## config.mk

```make
export PLATFORM = asap7
export DESIGN_NAME = sqrt_finder_iter
export DESIGN_NICKNAME = d
export VERILOG_FILES = /design/src/rtl/sqrt_pkg.sv /design/src/rtl/sqrt_step.sv /design/src/rtl/sqrt_finder_iter.sv
export SDC_FILE = /design/constraint.sdc
export NUM_CORES = 1
export LEC_CHECK = 0
export CAP_MARGIN = 20
export CORE_ASPECT_RATIO = 0.7
export CORE_MARGIN = 1.2
export CORE_UTILIZATION = 48
export CORNER = WC
export DETAILED_ROUTE_END_ITERATION = 8
export DONT_BUFFER_PORTS = 1
export PLACE_DENSITY = 0.63
export SYNTH_ARGS = -nofsm -noshare
export SYNTH_HDL_FRONTEND = slang
export SYNTH_SLANG_ARGS = --single-unit
```

## constraint.sdc

```tcl
# times in ps, capacitances in fF
create_clock -name clk -period 2130 [get_ports clk]
set_input_delay 106.5 -clock clk [delete_from_list [all_inputs] [get_ports clk]]
set_output_delay 106.5 -clock clk [all_outputs]
set_load 1 [all_outputs]
```

## src/rtl/sqrt_pkg.sv

```systemverilog
// Shared types and elaboration helpers for the iterative square-root engine.
package sqrt_pkg;

   typedef enum logic [1:0] {
      IDLE = 2'd0,
      CALC = 2'd1,
      DONE = 2'd2
   } state_e;

   function automatic bit check_even(input int unsigned w);
      return (w >= 2) && ((w % 2) == 0);
   endfunction

   function automatic int unsigned clog2(input int unsigned v);
      int unsigned r;
      r = 0;
      while ((64'd1 << r) < 64'(v)) r++;
      return r;
   endfunction

endpackage

```

## src/rtl/sqrt_step.sv

```systemverilog
// One digit-by-digit square-root iteration: brings in the next operand bit
// pair, tries {root,01} against the remainder and emits the next root bit.
module sqrt_step #(
   parameter int unsigned RW = 4
) (
   input  logic [RW+1:0] rem_i,
   input  logic [RW-1:0] root_i,
   input  logic [1:0]    pair_i,
   output logic [RW+1:0] rem_o,
   output logic [RW-1:0] root_o
);

   logic [RW+1:0] shifted;
   logic [RW+1:0] trial;
   logic          ge;

   always_comb begin
      shifted = (rem_i << 2) | {{RW{1'b0}}, pair_i};
      trial   = {root_i, 2'b01};
      ge      = (shifted >= trial);
      rem_o   = ge ? (shifted - trial) : shifted;
      root_o  = (root_i << 1) | RW'(ge);
   end

endmodule

```

## src/rtl/sqrt_finder_iter.sv

```systemverilog
// Iterative integer square root, one root bit per clock, with optional
// round-to-nearest and a saturation flag; start/busy/done handshake.
module sqrt_finder_iter
   import sqrt_pkg::*;
#(
   parameter int unsigned DATA_W = 8
) (
   input  logic                clk,
   input  logic                clr_n,
   input  logic                start,
   input  logic [DATA_W-1:0]   data,
   input  logic                round_en,
   output logic                busy,
   output logic                done,
   output logic [DATA_W/2-1:0] root_out,
   output logic [DATA_W/2:0]   rem_out,
   output logic                sat
);

   localparam int unsigned   RW   = DATA_W / 2;
   localparam int unsigned   CW   = clog2(RW) + 1;
   localparam logic [CW-1:0] LAST = CW'(RW - 1);

   if (!check_even(DATA_W)) begin : g_bad_width
      $error("sqrt_finder_iter: DATA_W must be even and >= 2");
   end

   state_e            state_q, state_d;
   logic [DATA_W-1:0] op_q, op_d;
   logic              rnd_q, rnd_d;
   logic [RW+1:0]     rem_q, rem_d;
   logic [RW-1:0]     root_q, root_d;
   logic [CW-1:0]     cnt_q, cnt_d;
   logic [RW-1:0]     root_out_q, root_out_d;
   logic [RW:0]       rem_out_q, rem_out_d;
   logic              sat_q, sat_d;

   logic [RW+1:0]     step_rem;
   logic [RW-1:0]     step_root;
   logic              round_up;
   logic              root_max;

   // Operand is consumed MSB pair first by shifting it left each iteration.
   sqrt_step #(.RW(RW)) u_step (
      .rem_i  (rem_q),
      .root_i (root_q),
      .pair_i (op_q[DATA_W-1 -: 2]),
      .rem_o  (step_rem),
      .root_o (step_root)
   );

   assign round_up = rnd_q && (step_rem > {2'b00, step_root});
   assign root_max = &step_root;

   always_ff @(posedge clk or negedge clr_n) begin
      if (!clr_n) begin
         state_q    <= IDLE;
         op_q       <= '0;
         rnd_q      <= 1'b0;
         rem_q      <= '0;
         root_q     <= '0;
         cnt_q      <= '0;
         root_out_q <= '0;
         rem_out_q  <= '0;
         sat_q      <= 1'b0;
      end else begin
         state_q    <= state_d;
         op_q       <= op_d;
         rnd_q      <= rnd_d;
         rem_q      <= rem_d;
         root_q     <= root_d;
         cnt_q      <= cnt_d;
         root_out_q <= root_out_d;
         rem_out_q  <= rem_out_d;
         sat_q      <= sat_d;
      end
   end

   always_comb begin
      state_d    = state_q;
      op_d       = op_q;
      rnd_d      = rnd_q;
      rem_d      = rem_q;
      root_d     = root_q;
      cnt_d      = cnt_q;
      root_out_d = root_out_q;
      rem_out_d  = rem_out_q;
      sat_d      = sat_q;
      unique case (state_q)
         IDLE, DONE: begin
            if (start) begin
               op_d    = data;
               rnd_d   = round_en;
               rem_d   = '0;
               root_d  = '0;
               cnt_d   = '0;
               state_d = CALC;
            end
         end
         CALC: begin
            op_d   = op_q << 2;
            rem_d  = step_rem;
            root_d = step_root;
            cnt_d  = cnt_q + CW'(1);
            if (cnt_q == LAST) begin
               state_d    = DONE;
               rem_out_d  = step_rem[RW:0];
               root_out_d = (round_up && !root_max) ? step_root + RW'(1) : step_root;
               sat_d      = round_up && root_max;
            end
         end
         default: state_d = IDLE;
      endcase
   end

   assign busy     = (state_q == CALC);
   assign done     = (state_q == DONE);
   assign root_out = root_out_q;
   assign rem_out  = rem_out_q;
   assign sat      = sat_q;

endmodule

```

==> results of run 1 <==
[state kept, by name, indices dropped and copies added (netlist names)]
| signal | flops |
|---|---|
| cnt_q | 3 |
| op_q | 8 |
| rem_out | 5 |
| rem_q | 4 |
| rnd_q | 1 |
| root_out | 4 |
| root_q | 4 |
| sat | 1 |
| state_q | 2 |
[cell type report]
cell class | instances | area share
clock inverters | 1 | 0.00232
clock buffers | 7 | 0.0204
flip-flops and latches | 32 | 0.385
tie cells | 32 | 0.0445
multi-input cells | 126 | 0.461
repair buffers | 1 | 0.00232
well taps | 46 | 0.0426
inverters | 28 | 0.0417
[routing by layer]
metal  up-vias  global-route usage  share of wire
M1         716                   -              -
M2        1123               0.157           0.39
M3         145               0.122           0.45
M4          23              0.0274           0.12
M5           0              0.0174          0.035
M6           0                   0              0
M7           -                   0              0
[stage by stage]
stage	util	worst slack, ps
after floorplan	-	1437
after CTS	0.539	1392
after detailed placement	0.526	1404
final	0.539	1392
after global routing	0.539	1370
after global placement	0.526	1407
[critical path, stage by stage (launching register included)]
cell,delay (ps)
DFFASRHQNx1,140
AND2x4,54
INVx3,16
MAJx2,38
AO21x1,41
FAx1,34
XOR2x2,64
NOR2x1,19
AO32x1,55
OR3x1,43
AND5x1,34
AO21x1,63
OR5x1,87
OAI21x1,16
[final timing paths]
path                       cells after the start         end
max                                           13         sat
max in group asynchronous                      1   root_q[3]
max reg2reg                                   13         sat
min in group asynchronous                      1    cnt_q[2]
min                                            1     op_q[0]
min reg2reg                                    1  rem_out[2]
[kinds of logic (layout without fill, tap and decap cells)]
kind of cell    count (synthesis)  count (layout)  synth area share
xor+xnor                        8               8            0.0431
simple gates                   49              49             0.155
compound gates                 66              66             0.266
fa+ha+maj                       3               3            0.0179
other cells                     1              32           0.00145
flops                          32              32             0.403
buf+inv                        49              37             0.114
[synthesized netlist by cell type, drive strengths merged]
cell type  number
OR2             2
DFFASRHQN      32
TIEHI           1
OR4             4
AOI21           2
AO32           12
BUF            21
OA21            9
AO31            2
NAND2          11
AO21           17
AND5            2
AND3            2
XNOR2           7
AO22            1
AO211           1
AND2           11
OAI21           7
OAI22           6
INV            28
OA211           2
NOR3            1
FA              2
OR3             5
OA31            1
OA33            1
XOR2            1
OA22            1
AOI221          2
MAJ             1
AO221           2
OR5             2
NOR2            9
==> results by group, run 1 <==
Synth
  • Post-synth top area share: 0.403
  • Top cells by area, synth: DFFASRHQNx1 (40%), AO21x1 (4.9%), AO32x1 (4.6%), BUFx6f (3.9%), INVx1 (3.5%)
  • Post-Syn Instances: 208
  • Area of the mapped netlist: 30.1 sq um
  • Register area share after synthesis: 0.403
  • Post-synth top area cell: DFFASRHQNx1
  • YS warnings: 1
  • Avg Synthesized Cell Area: approximately 0.14 sq um
  • Post-synth cell types: 39
  • Synth Register Bits: 32

Layout
  • Register area: ~12 sq um
  • Multi-input gate area: 14.5 sq um
  • FILL cells: 304
  • ANT cells: 0
  • # nets final: 240
  • Most frequent cells in the layout: DFFASRHQNx1 (32), TIEHIx1 (32), INVx1 (24)
  • Area Overhead vs Synth: 4.55%
  • Cell Count, Final, Fillers Out: 273
  • Share of layout cells above drive strength 1: 0.229
  • Final instance area: roughly 31 sq um

Place
  • Port Buffers: 0
  • Hpwl dp: between 400 and 500 um
  • Routability Congestion: between 0.5 and 0.6
  • DP Cell Count: 264
  • Cell area after placement: 30.7 sq um

Clock network
  • # hold bufs at CTS: 1
  • Root Buffer: BUFx2
  • Worst-path clk slew: 51 ps
  • Num CTS Buffers: 5
  • Cts repair resizes: 0
  • Longest Clk Path Bufs: 2
  • Clock latency on the worst-skew pair: 78 ps
  • Htree depth: 2
  • Post-CTS Setup Bufs: 0
  • TritonCTS Sinks: 32
  • CTS tree: built

Route
  • Post-Route WL: approximately 550 um
  • Iter 0 DRT Violations: 79
  • Routed length on M2: ~220 um
  • Routed vias: 2,007
  • Post-route ant nets: 0
  • Via/cell ratio: between 7 and 8
  • Routed M4 length: 64 um
  • DR WL/cell: 2.01 um
  • Pre-antenna DRT Iters: 4
  • M3 Wirelength: 248 um
  • Drc violations: 0

Die
  • Initial Utilization: 0.516
  • Die Span Y: 9.03 um
  • Core footprint: 58.3 sq um
  • # IOs: 24
  • Row count: 23
  • Chip width: 11.9 um
  • Die area: between 100 and 150 sq um

Critical path
  • CP Max Fanout: 8
  • Crit. End Element: flip-flop
  • R2R Setup Slk: between 1000 and 1500 ps
  • Crit path launch type: flip-flop
  • R2R Path Start: op_q[7]
  • Worst EP required: 2175 ps
  • Crit Path Category: flip-flop to flip-flop
  • CP arrival: 783 ps
  • Source of the critical timing path: op_q[7]

Global route
  • First-pass GRT wire length: 901 um
  • GRT overflow: 0
  • GRT Util Overall: 0.0659
  • Vias in the first global route: 1,863
  • Largest net degree at the start of global routing: 33

STA
  • Final hold viol count: 0
  • Clock Skews: between 10 and 15 ps
  • Final min period: 738 ps
  • Fin Setup TNS: 0 ps
  • Fin crit share: 0.347
  • Rel. slew slack: 0.318
  • Max Freq: 1.35 GHz
  • Final Setup Violations: 0
  • Final hold slack: about 28 ps
  • Slew Viols, Final: 0
  • Slew @ Worst Pin: 218 ps
  • RSZ-0062 raised after global routing: no

Job
  • Max cap viols: 0

Status
  • Status: finished clean

Worst hold path
  • Worst hold path class: input port to flip-flop
  • Worst Hold Launch: data[0]
Power of run 1 is left out: the tool's default activity adds up to more than one toggle a clock period on the data nets, which glitch-free logic cannot reach.
==> run 2: changes to the inputs <==
Settings changed: ABC_AREA set to 1, PLACE_DENSITY 0.63 to 0.66.
Clock period 2130 ps to 595 ps, I/O delays scaled along.
==> run 2 against run 1 <==
Final cell count increased by 26%; fmax is 31% higher; hold slack lost 21 ps; global-route usage is 0.18 points lower; cell area is 14% higher; largest cell class unchanged; synthesized area rose by 2.5%; first-iteration DRC count shrank 44%; register-to-register slack worse by 1400 ps; worst setup slack worse by 1400 ps; utilization up 4.3 points; critical path type unchanged; die area grew 1.9%; flip-flop and latch count stayed put.
==> results by group, run 2 <==
Status
  • Status: finished clean

Die
  • Chip width: 12.0 um (+0.99%)
  • Core footprint: 61.6 sq um (+5.5%)
  • Die Span Y: 9.11 um (+0.92%)
  • Row count: 24 (+4.3%)
  • Die area: 109 sq um (+1.9%)
  • Initial Utilization: 0.501 (-0.0148)
  • # IOs: 24 (unchanged)

Route
  • Post-Route WL: 548 um (unchanged)
  • Via/cell ratio: 6.33 (-14%)
  • Post-route ant nets: 0 (unchanged)
  • Iter 0 DRT Violations: 44 (-44%)
  • Routed vias: 2,184 (+8.8%)
  • DR WL/cell: 1.59 um (-21%)
  • Pre-antenna DRT Iters: 2 (-2)
  • Drc violations: 0 (unchanged)

Worst hold path
  • Hold Path Depth: 3 (+2)
  • Worst Hold Launch: data[1]
  • Worst hold path class: input port to flip-flop
  • Hold Path End: op_q[1]

Synth
  • Area of the mapped netlist: 30.9 sq um (+2.5%)
  • Post-Syn Instances: 234 (+13%)
  • Post-synth top area share: 0.393 (-0.00990)
  • Prevailing post-synth register cell: DFFASRHQNx1
  • Post-synth top area cell: DFFASRHQNx1
  • Post-synth cell types: 25 (-36%)
  • Ys async rst share: 1.00 (unchanged)
  • Avg Synthesized Cell Area: 0.132 sq um (-8.9%)
  • Register area share after synthesis: 0.393 (-0.00990)
  • YS warnings: 1 (unchanged)
  • Top cells by area, synth: DFFASRHQNx1 (39%), OAI21x1 (6.4%), INVx1 (6.1%), NAND2x1 (5.7%), NOR2x1 (5.4%)
  • Synth Register Bits: 32 (unchanged)
  • Post-synth top cells: INVx1 (43), DFFASRHQNx1 (32), NAND2x1 (20)
  • Most common cell in the synthesized netlist: INVx1

Critical path
  • Crit path launch type: flip-flop
  • Biggest cell delay along the critical path: 113 ps (-27 ps)
  • CP Max Fanout: 3 (-5)
  • Crit-path cells: NAND2x2 > OAI21x1 > AOI21x1 > FAx1 > NAND2x1 > OAI21x1 > NAND2x2 > AOI21x1 > AOI21x1 > BUFx6f > NAND2x2 > AND2x2 > OAI21x1
  • R2R Setup Slk: 30 ps (-1362 ps)
  • Reg-to-reg endpoint: root_out[1]
  • FF-to-FF path depth: 13 (unchanged)
  • Crit. End Element: flip-flop
  • Slowest-stage cell, CP: DFFASRHQNx1
  • R2R Path Start: op_q[6]
  • CP arrival: 615 ps (-168 ps)
  • Worst EP required: 645 ps (-1529 ps)
  • Crit Path Category: flip-flop to flip-flop

Clock network
  • CTS tree: built
  • Num CTS Buffers: 5 (unchanged)
  • Htree depth: 2 (unchanged)
  • Worst-path clk slew: 49 ps (-2 ps)
  • TritonCTS Sinks: 32 (unchanged)
  • Clock latency on the worst-skew pair: 77 ps (-2 ps)
  • Cts repair resizes: 0 (unchanged)
  • Longest Clk Path Bufs: 2 (unchanged)
  • Root Buffer: BUFx2

STA
  • Final min period: 565 ps (-173 ps)
  • Slew Viols, Final: 0 (unchanged)
  • Final Setup Violations: 0 (unchanged)
  • Fin Setup TNS: 0 ps (unchanged)
  • Rel. slew slack: 0.338 (+0.0204)
  • Slew @ Worst Pin: 212 ps (-6.52 ps)
  • RSZ-0062 raised after global routing: no
  • Clock Skews: 7.93 ps (-2.18 ps)
  • Final hold viol count: 0 (unchanged)
  • Max Freq: 1.77 GHz (+31%)
  • Fin crit share: 0.950 (+0.603)

Layout
  • Commonest non-fill, non-tap cell in the layout: BUFx2
  • Biggest register: op_q
  • Largest register FFs: 8 (unchanged)
  • Share of layout cells above drive strength 1: 0.249 (+0.0201)
  • Fin util: 0.583 (+0.0431)
  • # nets final: 310 (+29%)
  • ANT cells: 0 (unchanged)
  • Most frequent cells in the layout: BUFx2 (47), INVx1 (43), DFFASRHQNx1 (32), TIEHIx1 (32), NAND2x1 (20)
  • Area Overhead vs Synth: 16.2%

Global route
  • GRT overflow: 0 (unchanged)
  • First-pass GRT wire length: 901 um (unchanged)
  • GRT Util Overall: 0.0641 (-0.00184)
  • Vias in the first global route: 1,928 (+3.5%)
  • Largest net degree at the start of global routing: 33 (unchanged)

Place
  • Routability Congestion: 0.542 (-8.0%)
  • Hpwl dp: 415 um (+2.2%)
  • Port Buffers: 0 (unchanged)

Job
  • Max cap viols: 0 (unchanged)
[run 2: changes by cell type after synthesis, sizes merged, moves of 5 or more]
cell   previous run  this run
AND2             11         6
XNOR2             7         2
NOR2              9        19
NAND2            11        25
OAI22             6         0
AOI21             2         9
AND3              2        13
OR3               5         0
OAI21             7        17
OA21              9         0
INV              28        45
XOR2              1         6
[run 2: repair_timing]
| action | CTS | global route |
|---|---|---|
| endpoints found under the hold margin | 43 | 1 |
| setup buffers | 0 | 2 |
| setup endpoints to repair | 0 | 2 |
| hold buffers | 22 | 1 |
[run 2: how the worst max path moves through the flow]
stage	slack (ps)	depth (start not counted)	start	endpoint
finish	30	13	op_q[6]	root_out[1]
global placement	20	15	rem_q[3]	root_out[0]
detailed placement	18	15	rem_q[3]	root_out[0]
floorplan	25	12	rem_q[0]	root_out[1]
global route	1	13	op_q[7]	root_out[1]
CTS	11	15	rem_q[3]	root_out[0]
[run 2: cell families (layout without fill, tap and decap cells)]
family,Yosys count,after routing,share of synthesized area
AO/OA/AOI/OAI,61,61,0.226
XOR/XNOR,8,8,0.0416
adder cells (fa/ha/maj),2,2,0.0132
buffers and inverters,65,97,0.126
flip-flops,32,32,0.393
other,1,32,0.00142
AND/OR/NAND/NOR,65,65,0.198
[run 2: critical path: cells and delay by family (launching register included)]
family / cells / cell delay [ps]
buf+inv: 1 / 35
simple gates: 5 / 144
fa+ha+maj: 1 / 84
compound gates: 6 / 160
flops: 1 / 113
[run 2: metal layers]
metal / GRT usage / share of wire / routed length (um)
M7: 0 / 0 / 0
M2: 0.158 / 0.43 / 235
M3: 0.120 / 0.45 / 244
M5: 0.0131 / 0.024 / 13
M4: 0.0188 / 0.099 / 54
M6: 0 / 0 / 0
[run 2: cell type report]
cell class / count / area [sq um]
clock buffer: 7 / 0.642
clock inverter: 1 / 0.0729
fill: 335 / 25.7
inverter: 45 / 2.01
multi-input combinational: 136 / 14.8
sequential: 32 / 12.1
tap: 48 / 1.40
tie: 32 / 1.40
timing repair buffer: 44 / 3.43
[run 2: through the flow]
step                      hold slack [ps]  instance area, sq um  setup slack, ps  cells
after floorplan                      1.50                  32.2             24.7    265
after global placement               2.31                  33.3             19.8    312
after detailed placement             2.38                  33.3             17.5    312
after CTS                           0.950                  35.6             10.7    342
after global routing                 1.71                  35.9             1.28    345
final                                6.88                  35.9             29.9    345
Power of run 2 is left out for the same reason.
==> run 3: changes to the inputs <==
Settings changed: CORE_UTILIZATION 48 to 40, HOLD_SLACK_MARGIN set to 3.0, PLACE_DENSITY 0.66 to 0.57.
==> run 3 against run 2 <==
Sequential share of layout area fell by 0.41 points; largest cell class unchanged; hold slack improved by 2.2 ps; count of clock-buffer cells in the layout did not move; critical path depth did not move; highest routed layer unchanged; flip-flop and latch count did not move; register-to-register slack got worse by 3 ps.
==> results by group, run 3 (synthesis results as in run 2) <==
Status
  • Status: finished clean

Die
  • # IOs: 24 (unchanged)
  • Initial Utilization: 0.422 (-0.0793)
  • Row count: 26 (+8.3%)
  • Core footprint: 73.2 sq um (+19%)
  • Die Span Y: 9.75 um (+7.0%)
  • Die area: 126 sq um (+15%)
  • Chip width: 12.9 um (+7.6%)

Layout
  • Share of layout cells above drive strength 1: 0.259 (+0.00998)
  • Largest register FFs: 8 (unchanged)
  • Most frequent cells in the layout: BUFx2 (49), INVx1 (43), DFFASRHQNx1 (32), TIEHIx1 (32), NAND2x1 (20)
  • # nets final: 314 (+1.3%)
  • Area Overhead vs Synth: 17.7%
  • Commonest non-fill, non-tap cell in the layout: BUFx2
  • FILL cells: 390 (+16%)
  • ANT cells: 0 (unchanged)
  • Biggest register: op_q

STA
  • Fin Setup TNS: 0 ps (unchanged)
  • Final hold viol count: 0 (unchanged)
  • RSZ-0062 raised after global routing: no
  • Slew @ Worst Pin: 217 ps (+4.84 ps)
  • Final min period: 568 ps (+2.88 ps)
  • Fin crit share: 0.955 (+0.00483)
  • Rel. slew slack: 0.323 (-0.0151)
  • Slew Viols, Final: 0 (unchanged)
  • Clock Skews: 7.00 ps (-0.933 ps)
  • Final Setup Violations: 0 (unchanged)
  • Max Freq: 1.76 GHz (-0.51%)

Route
  • Post-route ant nets: 0 (unchanged)
  • Routed vias: 2,174 (-0.46%)
  • Iter 0 DRT Violations: 44 (unchanged)
  • Via/cell ratio: 6.16 (-2.7%)
  • Pre-antenna DRT Iters: 4 (+2)
  • DR WL/cell: 1.66 um (+4.5%)
  • Post-Route WL: 586 um (+6.9%)
  • Drc violations: 0 (unchanged)

Global route
  • GRT overflow: 0 (unchanged)
  • First-pass GRT wire length: 929 um (+3.1%)
  • Largest net degree at the start of global routing: 33 (unchanged)
  • Vias in the first global route: 1,879 (-2.5%)
  • GRT Util Overall: 0.0574 (-0.00669)

Critical path
  • R2R Path Start: rem_q[3]
  • FF-to-FF path depth: 13 (unchanged)
  • Crit Path Category: flip-flop to flip-flop
  • Worst EP required: 637 ps (-8 ps)
  • Crit path launch type: flip-flop
  • CP arrival: 610 ps (-5 ps)
  • Reg-to-reg endpoint: root_out[3]
  • Crit. End Element: flip-flop
  • CP Max Fanout: 13 (+10)
  • R2R Setup Slk: 27 ps (-3 ps)

Clock network
  • CTS tree: built
  • Longest Clk Path Bufs: 2 (unchanged)
  • Num CTS Buffers: 5 (unchanged)
  • Worst-path clk slew: 48 ps (about the same)
  • Clock latency on the worst-skew pair: 76 ps (about the same)
  • TritonCTS Sinks: 32 (unchanged)
  • Root Buffer: BUFx2
  • Htree depth: 2 (unchanged)

Place
  • Routability Congestion: 0.552 (+1.8%)
  • Port Buffers: 0 (unchanged)
  • Hpwl dp: 437 um (+5.2%)

Worst hold path
  • Worst hold path class: input port to asynchronous set/reset pin

Job
  • Max cap viols: 0 (unchanged)
## run 3: through the flow
stage / setup slack (ps) / instance area, sq um / util / hold WS, ps / cells
after floorplan: 24.7 / 32.2 / - / 1.50 / 265
after global placement: 18.8 / 33.1 / 0.453 / 2.41 / 313
after detailed placement: 8.33 / 33.1 / 0.453 / 2.35 / 313
after CTS: 0.0863 / 35.5 / 0.485 / 4.21 / 344
after global routing: 2.31 / 36.3 / 0.496 / 7.76 / 353
final: 27.0 / 36.3 / 0.496 / 9.05 / 353
## run 3: final cells by class
cell class | count | area (sq um) | area share
inverter | 45 | 2.01 | 0.0554
tie | 32 | 1.40 | 0.0385
timing repair buffer | 48 | 3.75 | 0.103
sequential | 32 | 12.1 | 0.334
multi-input combinational | 136 | 14.8 | 0.407
clock inverter | 1 | 0.0729 | 0.00201
tap | 52 | 1.52 | 0.0418
clock buffer | 7 | 0.642 | 0.0177
## run 3: metal layers
metal | GRT usage | wire length (um) | vias up
M1 | - | - | 843
M7 | 0 | 0 | -
M2 | 0.157 | 267 | 1195
M5 | 0.0103 | 11 | 0
M3 | 0.0953 | 252 | 117
M6 | 0 | 0 | 0
M4 | 0.0201 | 54 | 19
## run 3: worst max path at each step
stage / start / endpoint / slack (ps) / cells after the start
after floorplan: rem_q[0] / root_out[1] / 25 / 12
after global placement: root_q[0] / root_out[2] / 19 / 13
after detailed placement: root_q[0] / root_out[2] / 8 / 13
after CTS: root_q[0] / root_out[2] / 0.09 / 13
after global routing: rem_q[1] / root_out[2] / 2 / 12
final: rem_q[3] / root_out[3] / 27 / 13
## run 3: critical path, cell delays in order (launching register included)
cell and delay [ps]:
DFFASRHQNx1 115, XOR2x2 71, NOR2x1 32, AOI21x1 25, BUFx6f 45, NAND2x1 20
NAND2x1 34, INVx1 21, OAI21x1 25, NAND2x1 19, AOI21x1 40, BUFx3 45
NAND3x1 15, AOI22x1 24
## run 3: repair_timing
item / 4_1_cts / 5_1_grt
hold buffers: 23 / 2
hold endpoints to repair: 43 / 2
endpoints found under the setup margin: 0 / 4
setup buffers: 0 / 7
resized for setup: 0 / 2
Power of run 3 is left out for the same reason.
